--- src/rtl/gpr_fwd_pkg.sv ---
// Shared types and constants for the GPR forwarding / long-op scoreboard slice.
package gpr_fwd_pkg;

  typedef enum logic {
    IDLE = 1'b0,
    BUSY = 1'b1
  } sb_state_t;

  localparam int unsigned REG_ZERO = 0;

endpackage

--- src/rtl/gpr_fwd_port_mux.sv ---
// One ID read port: youngest-first stage scan, then long-unit completion, then register file.
module gpr_fwd_port_mux
  import gpr_fwd_pkg::*;
#(
  parameter int unsigned NUM_FWD_STAGES = 3,
  parameter int unsigned DATA_W         = 32,
  parameter int unsigned ADDR_W         = 5
) (
  input  logic [ADDR_W-1:0]                raddr,
  input  logic [DATA_W-1:0]                rdata,
  input  logic [NUM_FWD_STAGES-1:0]        stg_we,
  input  logic [NUM_FWD_STAGES-1:0]        stg_ready,
  input  logic [NUM_FWD_STAGES*ADDR_W-1:0] stg_waddr,
  input  logic [NUM_FWD_STAGES*DATA_W-1:0] stg_wdata,
  input  logic                             long_fwd,
  input  logic [ADDR_W-1:0]                long_waddr,
  input  logic [DATA_W-1:0]                long_wdata,
  output logic [DATA_W-1:0]                data,
  output logic                             stall_raw
);

  logic found;

  always_comb begin
    data      = rdata;
    stall_raw = 1'b0;
    found     = 1'b0;
    if (raddr != ADDR_W'(REG_ZERO)) begin
      // First match wins; older stages are shadowed even when the match is not ready.
      for (int unsigned s = 0; s < NUM_FWD_STAGES; s++) begin
        if (!found && stg_we[s] && (stg_waddr[s*ADDR_W +: ADDR_W] == raddr)) begin
          found = 1'b1;
          if (stg_ready[s]) data = stg_wdata[s*DATA_W +: DATA_W];
          else              stall_raw = 1'b1;
        end
      end
      if (!found && long_fwd && (long_waddr == raddr)) data = long_wdata;
    end
  end

endmodule

--- src/rtl/gpr_forward_scoreboard.sv ---
// GPR bypass/hazard unit with a one-entry long-latency scoreboard and saturating stall counter.
module gpr_forward_scoreboard
  import gpr_fwd_pkg::*;
#(
  parameter int unsigned NUM_RPORTS     = 2,
  parameter int unsigned NUM_FWD_STAGES = 3,
  parameter int unsigned DATA_W         = 32,
  parameter int unsigned ADDR_W         = 5,
  parameter int unsigned CNT_W          = 32
) (
  input  logic                             clk,
  input  logic                             reset,
  input  logic                             i_ID_valid,
  input  logic [NUM_RPORTS*ADDR_W-1:0]     i_ID_raddr,
  input  logic [NUM_RPORTS*DATA_W-1:0]     i_ID_rdata,
  input  logic                             i_ID_we,
  input  logic [ADDR_W-1:0]                i_ID_waddr,
  input  logic                             i_ID_long_issue,
  input  logic [NUM_FWD_STAGES-1:0]        i_STG_we,
  input  logic [NUM_FWD_STAGES-1:0]        i_STG_ready,
  input  logic [NUM_FWD_STAGES*ADDR_W-1:0] i_STG_waddr,
  input  logic [NUM_FWD_STAGES*DATA_W-1:0] i_STG_wdata,
  input  logic                             i_LONG_done,
  input  logic [DATA_W-1:0]                i_LONG_wdata,
  output logic [NUM_RPORTS*DATA_W-1:0]     o_ID_valid_rdata,
  output logic                             o_ID_stall,
  output logic                             o_LONG_busy,
  output logic [ADDR_W-1:0]                o_LONG_waddr,
  output logic [CNT_W-1:0]                 o_stall_cnt
);

  sb_state_t             state_q, state_d;
  logic [ADDR_W-1:0]     waddr_q, waddr_d;
  logic                  sb_busy;
  logic                  long_fwd;
  logic                  sb_pending;
  logic                  waddr_live;
  logic [NUM_RPORTS-1:0] port_raw;
  logic                  rd_hit;
  logic                  stall_raw, stall_sb_raw, stall_waw, stall_struct;
  logic                  issue_ok;

  // Combinational logic treats the entry as empty while reset is held.
  assign sb_busy    = (state_q == BUSY) && !reset;
  assign long_fwd   = i_LONG_done && sb_busy;
  assign sb_pending = sb_busy && !i_LONG_done;
  assign waddr_live = (waddr_q != ADDR_W'(REG_ZERO));

  for (genvar p = 0; p < NUM_RPORTS; p++) begin : g_port
    gpr_fwd_port_mux #(
      .NUM_FWD_STAGES(NUM_FWD_STAGES),
      .DATA_W        (DATA_W),
      .ADDR_W        (ADDR_W)
    ) u_mux (
      .raddr     (i_ID_raddr[p*ADDR_W +: ADDR_W]),
      .rdata     (i_ID_rdata[p*DATA_W +: DATA_W]),
      .stg_we    (i_STG_we),
      .stg_ready (i_STG_ready),
      .stg_waddr (i_STG_waddr),
      .stg_wdata (i_STG_wdata),
      .long_fwd  (long_fwd),
      .long_waddr(waddr_q),
      .long_wdata(i_LONG_wdata),
      .data      (o_ID_valid_rdata[p*DATA_W +: DATA_W]),
      .stall_raw (port_raw[p])
    );
  end

  always_comb begin
    rd_hit = 1'b0;
    for (int unsigned p = 0; p < NUM_RPORTS; p++) begin
      if (i_ID_raddr[p*ADDR_W +: ADDR_W] == waddr_q) rd_hit = 1'b1;
    end
  end

  assign stall_raw    = i_ID_valid && (|port_raw);
  assign stall_sb_raw = i_ID_valid && sb_pending && waddr_live && rd_hit;
  assign stall_waw    = i_ID_valid && sb_pending && waddr_live && i_ID_we && (i_ID_waddr == waddr_q);
  assign stall_struct = i_ID_valid && sb_pending && i_ID_long_issue;
  assign o_ID_stall   = stall_raw | stall_sb_raw | stall_waw | stall_struct;
  assign issue_ok     = i_ID_long_issue && !o_ID_stall;

  always_comb begin
    state_d = state_q;
    waddr_d = waddr_q;
    unique case (state_q)
      IDLE: begin
        if (issue_ok) begin
          state_d = BUSY;
          waddr_d = i_ID_waddr;
        end
      end
      BUSY: begin
        if (i_LONG_done) begin
          if (issue_ok) waddr_d = i_ID_waddr;
          else          state_d = IDLE;
        end
      end
      default: state_d = IDLE;
    endcase
  end

  always_ff @(posedge clk) begin
    if (reset) begin
      state_q     <= IDLE;
      waddr_q     <= '0;
      o_stall_cnt <= '0;
    end else begin
      state_q <= state_d;
      waddr_q <= waddr_d;
      if (o_ID_stall && (o_stall_cnt != '1)) o_stall_cnt <= o_stall_cnt + CNT_W'(1);
    end
  end

  assign o_LONG_busy  = (state_q == BUSY);
  assign o_LONG_waddr = waddr_q;

endmodule

--- config.mk ---
export PLATFORM = ihp-sg13g2
export DESIGN_NAME = gpr_forward_scoreboard
export DESIGN_NICKNAME = d
export VERILOG_FILES = /design/src/rtl/gpr_fwd_pkg.sv /design/src/rtl/gpr_fwd_port_mux.sv /design/src/rtl/gpr_forward_scoreboard.sv
export SDC_FILE = /design/constraint.sdc
export NUM_CORES = 1
export LEC_CHECK = 0
export BUFFER_PORTS_ARGS = -buffer_cell sg13g2_buf_2
export CAP_MARGIN = 40
export CELL_PAD_IN_SITES_DETAIL_PLACEMENT = 0
export CELL_PAD_IN_SITES_GLOBAL_PLACEMENT = 2
export CORE_MARGIN = 20
export CORE_UTILIZATION = 28
export DETAILED_ROUTE_END_ITERATION = 8
export PLACE_DENSITY = 0.95
export SETUP_SLACK_MARGIN = 0.15
export SKIP_LAST_GASP = 1
export SYNTH_ARGS = -nofsm -noshare
export SYNTH_HDL_FRONTEND = slang
export SYNTH_SLANG_ARGS = --single-unit
--- constraint.sdc ---
create_clock -name clk -period 2.2 [get_ports clk]
set_clock_uncertainty 0.2 [all_clocks]
set_input_delay 0.22 -clock clk [delete_from_list [all_inputs] [get_ports clk]]
set_output_delay 0.22 -clock clk [all_outputs]
set_load 0.01 [all_outputs]
--- ihp-sg13g2_excerpts/config.mk ---
# Excerpt of ihp-sg13g2/config.mk
# The design's config.mk overrides what is set with ?=.
export DONT_USE_CELLS += \
sg13g2_lgcp_1 \
sg13g2_sighold \
sg13g2_slgcp_1 \
sg13g2_dfrbp_2
export MIN_ROUTING_LAYER    ?= Metal2
export MAX_ROUTING_LAYER    ?= Metal5
--- ihp-sg13g2_excerpts/tech.lef ---
# Excerpt of ihp-sg13g2/lef/sg13g2_tech.lef
LAYER Metal2
  TYPE ROUTING ;
  DIRECTION VERTICAL ;
  PITCH 0.48 ;
  WIDTH 0.20 ;
END Metal2
LAYER Metal3
  TYPE ROUTING ;
  DIRECTION HORIZONTAL ;
  PITCH 0.42 ;
  WIDTH 0.20 ;
END Metal3
LAYER Metal4
  TYPE ROUTING ;
  DIRECTION VERTICAL ;
  PITCH 0.48 ;
  WIDTH 0.20 ;
END Metal4
LAYER Metal5
  TYPE ROUTING ;
  DIRECTION HORIZONTAL ;
  PITCH 0.42 ;
  WIDTH 0.20 ;
END Metal5
# Excerpt of ihp-sg13g2/lef/sg13g2_stdcell.lef
SITE CoreSite
  CLASS CORE ;
  SIZE 0.48 BY 3.78 ;
END CoreSite
--- ihp-sg13g2_excerpts/setRC.tcl ---
# Excerpt of ihp-sg13g2/setRC.tcl
# kohm/um and pF/um, for estimates until the routed wires are extracted.
set_layer_rc -layer Metal2 -resistance 2.53519E-03 -capacitance 1.69121E-04
set_layer_rc -layer Metal3 -resistance 1.54329E-03 -capacitance 1.82832E-04
set_layer_rc -layer Metal4 -resistance 6.31424E-04 -capacitance 1.66454E-04
set_layer_rc -layer Metal5 -resistance 6.84051E-04 -capacitance 8.57431E-05
set_wire_rc -signal -resistance 2.07259E-03 -capacitance 1.73072E-04
set_wire_rc -clock -resistance 2.48603E-03 -capacitance 1.44812E-04
--- ihp-sg13g2_excerpts/cells.lib ---
/* Excerpt of the cell library that the flow read, with its values unchanged. It holds, for a
   selection of cell families, the type with the most instances after synthesis of run 1. Some cells
   of the worst setup path after synthesis of run 1 are included. Some of that path's arcs have
   their delay table, with only the index points near the path's slews and loads. Of an arc's
   conditions, only those that set its delay on the path are kept. The other tables are samples, cut
   to their first index points. Everything else is left out. */
/* ihp-sg13g2/lib/sg13g2_stdcell_typ_1p20V_25C.lib */
library (sg13g2_stdcell_typ_1p20V_25C) {
  delay_model : table_lookup;
  capacitive_load_unit (1,pf);
  leakage_power_unit : "1pW";
  time_unit : "1ns";
  voltage_unit : "1V";
  input_threshold_pct_fall : 50;
  input_threshold_pct_rise : 50;
  nom_temperature : 25;
  nom_voltage : 1.2;
  output_threshold_pct_fall : 50;
  output_threshold_pct_rise : 50;
  slew_lower_threshold_pct_fall : 20;
  slew_lower_threshold_pct_rise : 20;
  slew_upper_threshold_pct_fall : 80;
  slew_upper_threshold_pct_rise : 80;
  operating_conditions (sg13g2_stdcell_typ_1p20V_25C) {
    process : 1;
    temperature : 25;
    voltage : 1.2;
  }
  power_lut_template (POWER_7x7ds1) {
    variable_1 : input_transition_time;
    variable_2 : total_output_net_capacitance;
  }
  lu_table_template (TIMING_DELAY_7x7ds1) {
    variable_1 : input_net_transition;
    variable_2 : total_output_net_capacitance;
  }
  cell (sg13g2_a21oi_1) {
    area : 9.072;
    cell_leakage_power : 114.477;
    pin (Y) {
      direction : "output";
      function : "!((A1*A2)+B1)";
      max_capacitance : 0.3;
      internal_power () {
        related_pin : "B1";
        rise_power (POWER_7x7ds1) {
          index_1 ("0.0186, 0.0966");
          index_2 ("0.001, 0.0234");
          values ( \
            "0.00220478, 0.00264468", \
            "0.00214634, 0.00240001" \
          );
        }
      }
    }
    pin (A1) {
      direction : "input";
      capacitance : 0.00301392;
    }
    pin (A2) {
      direction : "input";
      capacitance : 0.00304949;
    }
    pin (B1) {
      direction : "input";
      capacitance : 0.00287829;
    }
  }
  cell (sg13g2_a22oi_1) {
    area : 10.8486;
    pin (Y) {
      direction : "output";
      function : "!((A1*A2)+(B1*B2))";
      max_capacitance : 0.3;
      timing () {
        related_pin : "B1";
        timing_sense : negative_unate;
        timing_type : combinational;
        when : "(A1 * !A2)";
        cell_rise (TIMING_DELAY_7x7ds1) {
          index_1 ("0.0186, 0.0966, 0.174");
          index_2 ("0.001, 0.0234, 0.039");
          values ( \
            "0.0570122, 0.189285, 0.279486", \
            "0.0875936, 0.225227, 0.315707", \
            "0.108453, 0.259634, 0.350844" \
          );
        }
      }
    }
    pin (A1) {
      direction : "input";
      capacitance : 0.00310361;
    }
    pin (A2) {
      direction : "input";
      capacitance : 0.00309569;
    }
    pin (B1) {
      direction : "input";
      capacitance : 0.00303787;
    }
    pin (B2) {
      direction : "input";
      capacitance : 0.00301539;
    }
  }
  cell (sg13g2_inv_1) {
    area : 5.4432;
    cell_leakage_power : 63.0032;
    pin (Y) {
      direction : "output";
      function : "!(A)";
      max_capacitance : 0.3;
    }
    pin (A) {
      direction : "input";
      capacitance : 0.00286745;
    }
  }
  cell (sg13g2_mux2_1) {
    area : 18.144;
    pin (X) {
      direction : "output";
      function : "(!S*A0)+(S*A1)";
      max_capacitance : 0.3;
      timing () {
        related_pin : "S";
        timing_sense : negative_unate;
        timing_type : combinational;
        when : "(A0 * !A1)";
        cell_fall (TIMING_DELAY_7x7ds1) {
          index_1 ("0.0186, 0.0966, 0.174");
          index_2 ("0.001, 0.0234, 0.039");
          values ( \
            "0.138607, 0.204684, 0.240811", \
            "0.171992, 0.237997, 0.274246", \
            "0.193266, 0.259153, 0.295551" \
          );
        }
      }
    }
    pin (A0) {
      direction : "input";
      capacitance : 0.00278055;
    }
    pin (A1) {
      direction : "input";
      capacitance : 0.00288461;
    }
    pin (S) {
      direction : "input";
      capacitance : 0.00505031;
    }
  }
  cell (sg13g2_nor4_2) {
    area : 21.7728;
    pin (Y) {
      direction : "output";
      function : "!(A+B+C+D)";
      max_capacitance : 0.6;
      timing () {
        related_pin : "A";
        timing_sense : negative_unate;
        timing_type : combinational;
        cell_rise (TIMING_DELAY_7x7ds1) {
          index_1 ("0.0186, 0.0966, 0.174");
          index_2 ("0.001, 0.0468");
          values ( \
            "0.111204, 0.386114", \
            "0.13666, 0.41212", \
            "0.153314, 0.431654" \
          );
        }
      }
    }
    pin (A) {
      direction : "input";
      capacitance : 0.00575888;
    }
    pin (B) {
      direction : "input";
      capacitance : 0.00571716;
    }
    pin (C) {
      direction : "input";
      capacitance : 0.00567206;
    }
    pin (D) {
      direction : "input";
      capacitance : 0.00553397;
    }
  }
  cell (sg13g2_o21ai_1) {
    area : 9.072;
    cell_leakage_power : 126.64;
    pin (Y) {
      direction : "output";
      function : "!((A1+A2)*B1)";
      max_capacitance : 0.3;
    }
    pin (A1) {
      direction : "input";
      capacitance : 0.00337155;
    }
    pin (A2) {
      direction : "input";
      capacitance : 0.0033406;
    }
    pin (B1) {
      direction : "input";
      capacitance : 0.00320963;
    }
  }
  cell (sg13g2_xor2_1) {
    area : 14.5152;
    pin (X) {
      direction : "output";
      function : "(A^B)";
      max_capacitance : 0.3;
      timing () {
        related_pin : "B";
        timing_sense : positive_unate;
        timing_type : combinational;
        when : "!A";
        cell_fall (TIMING_DELAY_7x7ds1) {
          index_1 ("0.0186, 0.0966");
          index_2 ("0.001, 0.0234");
          values ( \
            "0.0809645, 0.141876", \
            "0.112178, 0.174534" \
          );
        }
      }
    }
    pin (A) {
      direction : "input";
      capacitance : 0.00574527;
    }
    pin (B) {
      direction : "input";
      capacitance : 0.00513561;
    }
  }
}
# == Yosys cells after proc, flatten, opt, wreduce, memory -nomap -nowiden ==
# Index checks and enable logic that the tools add are counted.
# word_totals
register_bits,38
input_bits,234
output_inout_bits,103
word_cells,109
# op_classes
addsub,1
n_eq_ne,13
n_mux,49
bitwise,4
n_reduce_logical,39
# ops
op,n
32-bit two-way mux,16
5-bit equality test,11
"32-bit by 1-bit adder with 32-bit output, second input constant",1
"32-bit != test, second input constant",1
1-bit two-way mux,29
1-bit logical AND,26
5-bit nonzero test,3
5-bit two-way mux,2
5-bit case mux with 2 select lines,1
1-bit zero test,9
1-bit OR,3
"2-bit != test, second input constant",1
1-bit case mux with 2 select lines,1
2-bit OR reduction,1
1-bit inverter,1

# == Depth between registers and ports, before layout ==
# Gate-level depths: netlist of run 1.
# depth
word_depth,24
mapped_depth,12
ltp_nobuf,7

# == Hierarchy ==
# From an unflattened synthesis of run 1, not the netlist that was laid out.
# unflattened
hier_cells,1366
hier_area_um2,15761.6
# by_module_without_submodules
mod,n_inst,cells_per_inst,area_each_um2,seq_area_each_um2
gpr_fwd_port_mux,2,544,5611.9,0.0
gpr_forward_scoreboard,1,278,4537.8,1861.6

# == Worst setup path before layout of run 1 ==
# Ideal clock, no wire load.
# synth_path
path_type,input to output
startpoint,input port i_ID_raddr[4]
endpoint,output port o_ID_valid_rdata[8]
arrival_time_ps,1518
t_required_ps,1780
slack_ps,262
path_stages,11
path_buffers,4
cell_sequence,buf_4 xor2_1 nor4_2 nand3_1 buf_2 nor2_1 buf_4 buf_4 mux2_1 a21o_1 a22oi_1
# synth_between
elab_chain_len,19
word_cells_on_any_way,28
# synth_lines
element,line_no,rtl
"start, declared",gpr_forward_scoreboard.sv:14,"input logic [NUM_RPORTS*ADDR_W-1:0] i_ID_raddr,"
5-bit equality test,gpr_fwd_port_mux.sv:31,if (!found && stg_we[s] && (stg_waddr[s*ADDR_W +: ADDR_W] == raddr)) begin
1-bit logical AND,gpr_fwd_port_mux.sv:31,
1-bit two-way mux,gpr_fwd_port_mux.sv:31,
1-bit two-way mux,gpr_fwd_port_mux.sv:28,if (raddr != ADDR_W'(REG_ZERO)) begin
1-bit zero test,gpr_fwd_port_mux.sv:31,
1-bit logical AND (2 in series),gpr_fwd_port_mux.sv:31,
1-bit two-way mux,gpr_fwd_port_mux.sv:31,
1-bit two-way mux,gpr_fwd_port_mux.sv:28,
1-bit zero test,gpr_fwd_port_mux.sv:31,
1-bit logical AND (2 in series),gpr_fwd_port_mux.sv:31,
1-bit two-way mux,gpr_fwd_port_mux.sv:31,
1-bit two-way mux,gpr_fwd_port_mux.sv:28,
1-bit zero test,gpr_fwd_port_mux.sv:37,if (!found && long_fwd && (long_waddr == raddr)) data = long_wdata;
1-bit logical AND (2 in series),gpr_fwd_port_mux.sv:37,
32-bit two-way mux,gpr_fwd_port_mux.sv:37,
32-bit two-way mux *,gpr_fwd_port_mux.sv:28,
"end, declared",gpr_forward_scoreboard.sv:25,"output logic [NUM_RPORTS*DATA_W-1:0] o_ID_valid_rdata,"
# Every way passes the cells marked *; elsewhere a longest branch is shown, timed or not. The select of a mux whose other input is x is not followed.

# == Worst setup path in the final report of run 1 ==
# layout_path
startpoint,input port i_ID_raddr[4]
endpoint,output port o_ID_valid_rdata[11]
# Same word-level chain as after synthesis.

# == Cells and area after synthesis of run 1, for the excerpt's cell types ==
# synth_cells_by_type
cell,n,area_um2
a21oi_1,139,1261.0
o21ai_1,102,925.3
inv_1,93,506.2
mux2_1,59,1070.5
a22oi_1,52,564.1
xor2_1,37,537.1
nor4_2,4,87.1
other types (23),541,6818.5
total,1027,11769.9

# == Slew, load and delay along the worst setup path after synthesis of run 1 ==
# Ideal clock, no wire load.
# synth_launch
path_type,input to output
port_arrival_ns,0.2200
# synth_arcs
cell,pins,edges,input_slew_ns,fanout,output_load_pF,arc_delay_ns,t_out_ns
buf_4,A->X,fall->fall,0.0000,5,0.0230,0.0687,0.2887
xor2_1,B->X,fall->fall,0.0318,1,0.0058,0.0994,0.3881
nor4_2,A->Y,fall->rise,0.0577,5,0.0146,0.2055,0.5936
nand3_1,B->Y,rise->fall,0.1842,1,0.0026,0.1092,0.7028
buf_2,A->X,fall->fall,0.0672,6,0.0186,0.1076,0.8105
nor2_1,B->Y,fall->rise,0.0425,1,0.0039,0.0598,0.8703
buf_4,A->X,rise->rise,0.0549,9,0.0482,0.1291,0.9994
buf_4,A->X,rise->rise,0.0649,10,0.0510,0.1368,1.1362
mux2_1,S->X,rise->fall,0.0676,1,0.0027,0.1647,1.3009
a21o_1,A1->X,fall->fall,0.0346,1,0.0029,0.1036,1.4044
a22oi_1,B1->Y,fall->rise,0.0275,1,0.0100,0.1139,1.5183
# synth_capture
arrival_time_ns,1.5183
t_required_ns,1.7800
slack_ns,0.2617

==> results of run 1 <==
final cells by class:
type | count | area, sq um | share of cell area [%]
multi-input cells | 781 | 8490 | 49.6
repair buffers | 536 | 5750 | 33.6
flip-flops and latches | 38 | 1870 | 10.9
inverters | 93 | 506 | 2.96
tie cells | 38 | 276 | 1.61
clock buffers | 9 | 212 | 1.24
clock inverters | 2 | 10.9 | 0.0636
metal layers:
metal	up-vias	routed length, um
Metal1	4558	-
Metal2	4077	21400
Metal3	313	24300
Metal4	2	1880
Metal5	-	3
power by group through the flow:
stage          combinational [W]  clock, W  sequential [W]
6_report                0.000740  0.000489        0.000958
5_1_grt                 0.000796  0.000526        0.000958
4_1_cts                 0.000677  0.000504        0.000958
3_5_place_dp            0.000668         0        0.000964
3_3_place_gp            0.000664         0        0.000964
2_1_floorplan           0.000338         0        0.000959
logic make-up (layout without fill, tap and decap cells):
kind of cell | Yosys count | in the layout | synth area share (%)
xor+xnor | 45 | 45 | 5.55
flops | 38 | 38 | 15.8
simple gates | 348 | 348 | 28.5
other cells | 1 | 38 | 0.0617
buf+inv | 207 | 640 | 13.4
compound gates | 329 | 329 | 27.6
mux | 59 | 59 | 9.10
cells in the final DEF (no fill, tap or decap), types with 20 or more instances in the layout:
master           Yosys  routed
sg13g2_a21oi_1     139     126
sg13g2_a221oi_1     20      20
sg13g2_a22oi_1      52      52
sg13g2_and2_1       32      25
sg13g2_buf_1        58     110
sg13g2_buf_2        38     357
sg13g2_buf_8         5      53
sg13g2_dfrbpq_1     38      34
sg13g2_inv_1        93      95
sg13g2_mux2_1       59      59
sg13g2_nand2_1      52      48
sg13g2_nand2b_1     43      43
sg13g2_nand3_1      55      55
sg13g2_nand4_1      41      41
sg13g2_nor3_1       28      23
sg13g2_o21ai_1     102     102
sg13g2_or3_1        27      27
sg13g2_tiehi         1      38
sg13g2_xor2_1       37      37
critical path, stage by stage:
cell	delay [ps]
sg13g2_buf_16	60
sg13g2_xor2_1	110
sg13g2_nor4_2	200
sg13g2_buf_2	130
sg13g2_a22oi_1	140
sg13g2_and2_2	180
sg13g2_buf_8	100
sg13g2_buf_4	90
sg13g2_a21oi_1	70
sg13g2_a21o_1	120
sg13g2_a22oi_1	70
sg13g2_buf_2	110
sequential cells by signal, summed over array words and instances (netlist names):
name          flops
o_LONG_waddr      5
o_LONG_busy       1
o_stall_cnt      32
final timing paths:
| check | start | endpoint | slack, ps | cells after the start |
|---|---|---|---|---|
| setup reg to reg | o_LONG_waddr[1] | o_stall_cnt[13] | 260 | 10 |
| hold reg to reg | o_stall_cnt[21] | o_stall_cnt[21] | 130 | 2 |
| hold / removal | reset | o_LONG_busy | 20 | 2 |
| setup / recovery | i_ID_raddr[4] | o_ID_valid_rdata[11] | 170 | 12 |
what timing repair did:
item	in CTS	in global routing
resized for setup	49	138
endpoints found under the hold margin	0	0
setup buffers	9	46
pin swaps	10	99
endpoints found under the setup margin	69	93
through the flow:
stage	instance area [sq um]	setup TNS, ps	hold WS [ps]
6_report	17100	0	19.4
3_5_place_dp	15300	-342	126
3_3_place_gp	15300	-0.749	116
5_1_grt	17100	0	4.27
4_1_cts	15800	0	1.96
2_1_floorplan	12000	0	122
==> results.yml, run 1 <==
power_and_ir_drop:
  p_sw_share_pct: 25.8
  power.net_switching_w: 0.000564
  cell_internal_pwr_w: 0.00162
  vdd_ir_drop_max_mv: 1.38
  power_leakage_nw: 1580
  post-layout-total-power_w: 0.00219
  power.density_cell_area_mw_per_mm2: 128
  seq_power_share_pct: 43.8
  combinationalPowerShare_pct: 33.8
  share_clk_of_total_power_pct: 22.4
grt:
  grt_overflow_total: 0
  grt_use_metal3_pct: 18.1
  globalRoutemetal2Util_pct: 21.2
  grt_antenna_before_repair: 0
  grt_util_metal4_pct: 0.296
  track_usage_pct: 9.84
  grt_pass1_vias: 8942
  global_route_wire_length_before_repair_mm: 67.4
  top_usage_layer: "Metal2"
  grt_start_max_net_pins: 9
sta:
  grt_setup_unrepaired: "true"
  max_slew.worst_pin.slew_ps: 246
  post-route-worst-setup-slack_ps: 174
  layout_worst_path_cycle_share_pct: 92.1
  fin_crit_ps: 2030
  final-max-slew-violation-count: 0
  max_freq_ghz: 0.494
  setup_viol: 0
  finalHoldViolations: 0
  worst_slew_margin_rel_pct: 90.2
  fanout_violations: 0
detailed_routing:
  first_iter_violations: 540
  antenna_violating_nets_post_route: 0
  num_vias: 8950
  drc: 0
  routed_wire_length_per_instance_um: 31.8
  routed_wl_mm: 47.6
  firstDrtPassIters: 4
  via_per_inst: 5.98
critical_path:
  crit_path_end_kind: "output port"
  arrival_ps: 1610
  worstPathMaxFanout: 5
  worst-setup-path-type: "primary input to output port"
  start_kind: "primary input"
  worst_ep_required_time_ps: 1780
final_layout:
  layout-area-overhead-vs-synth_pct: 45.3
  final_util_pct: 41.8
  diodes: 0
  fillers: 2725
  layout-drive-gt1-share_pct: 32.2
  final_cells: 1497
  nets: 1731
logic_synthesis:
  synth.cells.most_frequent: "sg13g2_a21oi_1, sg13g2_o21ai_1, sg13g2_inv_1, sg13g2_mux2_1, sg13g2_buf_1"
  dominant_cells_by_area_after_synthesis: "sg13g2_dfrbpq_1, sg13g2_a21oi_1, sg13g2_mux2_1, sg13g2_o21ai_1, sg13g2_a22oi_1"
  post-synth-top-area-cell: "sg13g2_dfrbpq_1"
  synth.cell_area_sq_mm: 0.0118
  synthesis.instances: 1027
  yosysUniqueCellTypes: 30
  synth.avg_cell_area_sq_um: 11.5
  yosys_most_used_dff: "sg13g2_dfrbpq_1"
  yosys.cell_count.top_type: "sg13g2_a21oi_1"
  synth_seq_area_share_pct: 15.8
  yosys_warnings: 1
  synth_top_area_share_pct: 15.8
  ys_ff_latch: 38
floorplan:
  die_w_um: 245
  die_h_um: 245
  core-area_sq_mm: 0.0410
  io-pin-count: 337
  rows: 53
  die_area_sq_mm: 0.0600
  start_util_pct: 28.7
  tap-cell-count: 0
clock_network:
  clkLatencyLatePin_ps: 170
  clock_sinks: 38
  clock_tree.buffer_depth: 2
  cts.hold.buffers_added: 0
  cts-buffers-inserted: 9
  clk_root_buffer_cell: "sg13g2_buf_8"
  clock_tree.htree_level_count: 3
  worst_path_clk_slew_ps: 30
  tritoncts: "built"
placement:
  detailed_place_hpwl_mm: 41.2
  gp_routability_congestion: 0.667
  buffer_ports.inserted: 336
  pre_cts_worst_setup_slack_ps: -49.8
  cell_total_after_placement: 1431
flow_run:
  maxCapViolCount: 0
hold_path:
  worst_min_path_class: "primary input to flip-flop"
outcome:
  run_status: "completed"
Note: power is estimated with default switching activity, not from simulation.
==> run 2, diff against run 1 <==
--- a/config.mk
+++ b/config.mk
@@ -12,7 +12,7 @@
 export CORE_MARGIN = 20
 export CORE_UTILIZATION = 28
 export DETAILED_ROUTE_END_ITERATION = 8
-export PLACE_DENSITY = 0.95
+export PLACE_DENSITY_LB_ADDON = 0.1
 export SETUP_SLACK_MARGIN = 0.15
 export SKIP_LAST_GASP = 1
 export SYNTH_ARGS = -nofsm -noshare
==> run 2 against run 1 <==
  * Non-clock buffer count is 13 higher
  * Clock power rose by 3%
  * Core utilization rose by 1.0 points
  * Global-route usage is 0.57 points higher
  * Total power up 1.6%
  * Largest cell class unchanged
==> results.yml, run 2 (synthesized netlist as in run 1, its figures left out) <==
sta:
  worst_slew_margin_rel_pct: 91.1
  final-max-slew-violation-count: 0
  finalHoldViolations: 0
  grt_setup_unrepaired: "true"
  max_freq_ghz: 0.488
  setup_tns_ps: 0
  max_slew.worst_pin.slew_ps: 222
  fin_crit_ps: 2050
  fanout_violations: 0
  setup_viol: 0
  layout_worst_path_cycle_share_pct: 93.2
critical_path:
  r2r_start: "o_LONG_waddr[4]"
  worstPathBufferInverterCount: 3
  start_kind: "primary input"
  cp_slowest_stage_delay_ps: 220
  arrival_ps: 1630
  worst_ep_required_time_ps: 1780
  crit_family: "simple AND/OR/NAND/NOR gates"
  worstPathCellList: "buf_16 > xor2_1 > nor4_2 > nand3_1 > nor2_2 > buf_8 > mux2_1 > a21o_1 > a22oi_1 > buf_2"
  worst-setup-path-type: "primary input to output port"
  worstPathMaxFanout: 5
  reg2reg_to: "o_stall_cnt[16]"
  worst-r2r-cell-count: 11
  regToRegSetupSlack_ps: 260
  slowest_stage: "sg13g2_nor4_2"
  crit_path_end_kind: "output port"
detailed_routing:
  drc: 0
  drt-metal2-wl_mm: 25.5
  routed_wire_length_per_instance_um: 33.0
  routed_wl_mm: 49.9
  antenna_violating_nets_post_route: 0
  num_vias: 8915
  wl_metal4_um: 821
  via_per_inst: 5.90
  metal3RoutedLength_mm: 23.6
  firstDrtPassIters: 5
  first_iter_violations: 398
final_layout:
  layout-area-overhead-vs-synth_pct: 49.0
  final_cells: 1510
  diodes: 0
  fillers: 2791
  final_cell_mix: "sg13g2_buf_2, sg13g2_a21oi_1, sg13g2_buf_1, sg13g2_o21ai_1, sg13g2_inv_1"
  final_instance_area_sq_mm: 0.0175
  nets: 1744
  layout.cells.most_common: "sg13g2_buf_2"
  regMostFlops: "o_stall_cnt"
  layout-drive-gt1-share_pct: 33.6
  max_reg_flops: 32
clock_network:
  worst_path_clk_slew_ps: 30
  clock_sinks: 38
  tritoncts: "built"
  clkLatencyLatePin_ps: 170
  cts.hold.buffers_added: 0
  clock_tree.htree_level_count: 3
  clock_tree.buffer_depth: 2
  cts-buffers-inserted: 9
  clk_root_buffer_cell: "sg13g2_buf_8"
grt:
  grt_overflow_total: 0
  global_route_wire_length_before_repair_mm: 70.7
  grt_antenna_before_repair: 0
  track_usage_pct: 10.4
  grt_start_max_net_pins: 9
  grt_pass1_vias: 9164
hold_path:
  hold_path_startpoint: "i_ID_long_issue"
  hold-path-cell-count: 3
  worst_hold_path.endpoint: "o_LONG_busy"
  worst_min_path_class: "primary input to flip-flop"
power_and_ir_drop:
  power_leakage_nw: 1550
  power.density_cell_area_mw_per_mm2: 127
  vdd_ir_drop_max_mv: 2.53
floorplan:
  die_w_um: 245
  die_h_um: 245
  rows: 53
  start_util_pct: 28.7
  io-pin-count: 337
  core-area_sq_mm: 0.0410
  die_area_sq_mm: 0.0600
  tap-cell-count: 0
placement:
  postPlaceCellArea_sq_mm: 0.0156
  cell_total_after_placement: 1452
  gp_routability_congestion: 0.632
  buffer_ports.inserted: 336
  detailed_place_hpwl_mm: 43.4
flow_run:
  maxCapViolCount: 0
outcome:
  run_status: "completed"
==> run 2: cell types whose count changed in the layout (fill, tap and decap cells not counted), sizes merged <==
cell,before,now
buf,545,558
==> run 2: cell type report <==
| class | instances | area (sq um) | area share (%) |
|---|---|---|---|
| tie | 38 | 276 | 1.57 |
| clock buffer | 9 | 212 | 1.21 |
| multi-input combinational | 781 | 8520 | 48.6 |
| sequential | 38 | 1870 | 10.7 |
| timing repair buffer | 549 | 6140 | 35.0 |
| clock inverter | 2 | 10.9 | 0.0621 |
| inverter | 93 | 508 | 2.90 |
==> run 2: report_power, final <==
group / internal [W] / switching [W] / total, W
Clock: 0.000303 / 0.000198 / 0.000502
Combinational: 0.000383 / 0.000380 / 0.000763
Sequential: 0.000948 / 0.00000913 / 0.000957
Total: 0.00163 / 0.000587 / 0.00222
==> run 2: worst max path at each step <==
stage                       start                   end  slack [ps]  cells past startpoint
floorplan           i_ID_raddr[4]   o_ID_valid_rdata[8]         260                     11
CTS                 i_ID_raddr[7]  o_ID_valid_rdata[52]         130                     11
detailed placement  i_ID_raddr[5]       o_stall_cnt[10]         -90                     12
global placement    i_ID_raddr[0]  o_ID_valid_rdata[23]         -10                     11
global route        i_ID_raddr[1]  o_ID_valid_rdata[31]          60                     10
finish              i_ID_raddr[1]  o_ID_valid_rdata[31]         150                     10
==> run 2: stage by stage <==
step / hold slack (ps) / utilization, % / power [W] / setup WS [ps]
2_1_floorplan: 122 / - / 0.00130 / 262
3_3_place_gp: 116 / 38.1 / 0.00166 / -10.9
3_5_place_dp: 129 / 38.1 / 0.00165 / -85.2
4_1_cts: 43.8 / 39.4 / 0.00218 / 135
5_1_grt: 55.6 / 42.8 / 0.00233 / 59.2
6_report: 69.8 / 42.8 / 0.00222 / 149
==> run 2: layer usage <==
| metal | vias to the layer above | GRT usage, % | part of all wire [%] |
|---|---|---|---|
| Metal4 | 0 | 0.0649 | 1.6 |
| Metal3 | 145 | 17.9 | 47 |
| Metal2 | 4180 | 24.4 | 51 |
| Metal1 | 4590 | - | - |
| Metal5 | - | 0 | 0 |
==> run 2: repair_timing <==
action	in CTS	in global routing
setup buffers	12	35
setup endpoints to repair	70	87
gates resized for setup	59	137
pin swaps	25	114
==> run 2: worst min-delay path, cell delays in order <==
cell and delay [ps]:
sg13g2_buf_2 80, sg13g2_nand2_1 40, sg13g2_a21oi_1 60
==> run 3, diff against run 2 <==
--- a/config.mk
+++ b/config.mk
@@ -9,6 +9,7 @@
 export CAP_MARGIN = 40
 export CELL_PAD_IN_SITES_DETAIL_PLACEMENT = 0
 export CELL_PAD_IN_SITES_GLOBAL_PLACEMENT = 2
+export CORE_ASPECT_RATIO = 0.75
 export CORE_MARGIN = 20
 export CORE_UTILIZATION = 28
 export DETAILED_ROUTE_END_ITERATION = 8
==> run 3 against run 2 <==
  * Register-to-register slack better by 40 ps
  * Via count down 1.5%
  * Clock-buffer cell count did not move
  * Final area fell by 0.93%
  * Total power is 12% higher
  * Worst hold slack got worse by 33 ps
  * Critical endpoint is now o_ID_valid_rdata[59]
  * Largest power group unchanged
  * Highest routed layer unchanged
==> results.yml, run 3 (synthesized netlist as in run 1, its figures left out) <==
outcome:
  run_status: "completed"
critical_path:
  crit_family: "buffers and inverters"
  start_kind: "primary input"
  regToRegSetupSlack_ps: 300
  cp_slowest_stage_delay_ps: 170
  slowest_stage: "sg13g2_and3_2"
  worst-r2r-cell-count: 9
  timing.critical_path.mode_cell: "sg13g2_buf_2"
  reg2reg_to: "o_stall_cnt[4]"
  crit_path_end_kind: "output port"
  worstPathBufferInverterCount: 4
  r2r_start: "o_stall_cnt[13]"
  worst-setup-path-type: "primary input to output port"
  worst_ep_required_time_ps: 1780
  arrival_ps: 1580
  worstPathMaxFanout: 6
  worstPathCellList: "buf_4 > xor2_1 > nor4_2 > buf_2 > and3_2 > nand2_2 > buf_1 > mux2_1 > a21oi_1 > a221oi_1 > buf_2"
placement:
  buffer_ports.inserted: 336
  detailed_place_hpwl_mm: 41.8
  gp_routability_congestion: 0.603
  cell_total_after_placement: 1437
  postPlaceCellArea_sq_mm: 0.0155
final_layout:
  diodes: 0
  final_instance_area_sq_mm: 0.0174
  layout-area-overhead-vs-synth_pct: 47.6
  max_reg_flops: 32
  final_cells: 1505
  final_util_pct: 42.3
  nets: 1739
  final_cell_mix: "sg13g2_buf_2, sg13g2_a21oi_1, sg13g2_buf_1, sg13g2_o21ai_1, sg13g2_inv_1"
  regMostFlops: "o_stall_cnt"
  layout.cells.most_common: "sg13g2_buf_2"
  layout-drive-gt1-share_pct: 32.4
floorplan:
  rows: 46
  core-area_sq_mm: 0.0411
  io-pin-count: 337
  die_area_sq_mm: 0.0602
  die_w_um: 277
  tap-cell-count: 0
  die_h_um: 218
  start_util_pct: 28.7
power_and_ir_drop:
  combinationalPowerShare_pct: 29.3
  power.density_cell_area_mw_per_mm2: 143
  p_sw_share_pct: 24.8
  power_leakage_nw: 1560
  seq_power_share_pct: 38.4
  cell_internal_pwr_w: 0.00187
  share_clk_of_total_power_pct: 32.3
  power.net_switching_w: 0.000616
  vdd_ir_drop_max_mv: 5.48
  post-layout-total-power_w: 0.00249
detailed_routing:
  num_vias: 8783
  routed_wire_length_per_instance_um: 32.6
  firstDrtPassIters: 4
  routed_wl_mm: 49.0
  first_iter_violations: 406
  antenna_violating_nets_post_route: 0
  drc: 0
  via_per_inst: 5.84
hold_path:
  hold-path-cell-count: 3
  worst_hold_path.endpoint: "o_LONG_busy"
  hold_path_startpoint: "i_LONG_done"
  worst_min_path_class: "primary input to flip-flop"
clock_network:
  clock_tree.htree_level_count: 3
  tritoncts: "built"
  clk_root_buffer_cell: "sg13g2_buf_8"
  worst_path_clk_slew_ps: 20
  clock_tree.buffer_depth: 2
  cts-buffers-inserted: 9
  clkLatencyLatePin_ps: 210
  clock_sinks: 38
grt:
  track_usage_pct: 10.1
  grt_overflow_total: 0
  grt_antenna_before_repair: 0
  grt_start_max_net_pins: 9
  grt_pass1_vias: 9143
  grt_util_metal4_pct: 0.107
  global_route_wire_length_before_repair_mm: 69.0
  top_usage_layer: "Metal2"
  grt_use_metal3_pct: 17.9
  globalRoutemetal2Util_pct: 22.9
sta:
  setup_viol: 0
  max_freq_ghz: 0.501
  finalHoldViolations: 0
  grt_setup_unrepaired: "true"
  layout_worst_path_cycle_share_pct: 90.7
  fin_crit_ps: 2000
  fanout_violations: 0
  max_slew.worst_pin.slew_ps: 203
  final-max-slew-violation-count: 0
  worst_slew_margin_rel_pct: 91.9
flow_run:
  maxCapViolCount: 0
run 3: area by class of cell:
cell class | count | area (sq um)
clock buffer | 9 | 386
clock inverter | 2 | 10.9
fill | 2791 | 23700
inverter | 93 | 506
multi-input combinational | 781 | 8500
sequential | 38 | 1870
tie | 38 | 276
timing repair buffer | 544 | 5820
run 3: how the worst max path moves through the flow:
stage	from	endpoint	slack, ps	cells after the start
6_report	i_ID_raddr[5]	o_ID_valid_rdata[59]	200	11
5_1_grt	o_LONG_waddr[3]	o_ID_valid_rdata[1]	90	10
4_1_cts	i_ID_raddr[6]	o_ID_valid_rdata[49]	130	10
3_5_place_dp	i_ID_raddr[8]	o_ID_valid_rdata[60]	-30	11
3_3_place_gp	i_ID_raddr[8]	o_ID_valid_rdata[60]	-4	11
2_1_floorplan	i_ID_raddr[4]	o_ID_valid_rdata[8]	260	11
run 3: what timing repair did:
action	in CTS	in global routing
hold buffers	1	0
endpoints found under the setup margin	64	80
setup buffers	12	44
hold endpoints to repair	1	0
pin swaps	9	84
gates resized for setup	36	120
run 3: per-layer routing:
metal / routed length [um] / share of wire, % / vias to the layer above
Metal1: - / - / 4568
Metal2: 24500 / 50 / 4051
Metal3: 23500 / 48 / 164
Metal4: 979 / 2.0 / 0
Metal5: 0 / 0 / -
run 3: worst reg2reg max path, delay by kind of cell (launching register included):
family          cells  stage delay, ps
flops               1             250
simple gates        5             880
compound gates      2             170
buf+inv             2             270
run 3: power groups by stage:
| stage | logic [W] | clock network, W | registers (W) |
|---|---|---|---|
| global route | 0.000795 | 0.000853 | 0.000957 |
| finish | 0.000730 | 0.000803 | 0.000957 |
| global placement | 0.000676 | 0 | 0.000964 |
| CTS | 0.000689 | 0.000826 | 0.000959 |
| detailed placement | 0.000675 | 0 | 0.000964 |
| floorplan | 0.000338 | 0 | 0.000959 |
run 3: stage by stage:
step	hold slack (ps)	TNS, ps	setup slack, ps
global route	26.6	0	90.3
floorplan	122	0	262
CTS	17.6	0	134
global placement	116	-4.10	-4.10
detailed placement	119	-31.8	-29.5
finish	36.5	0	205
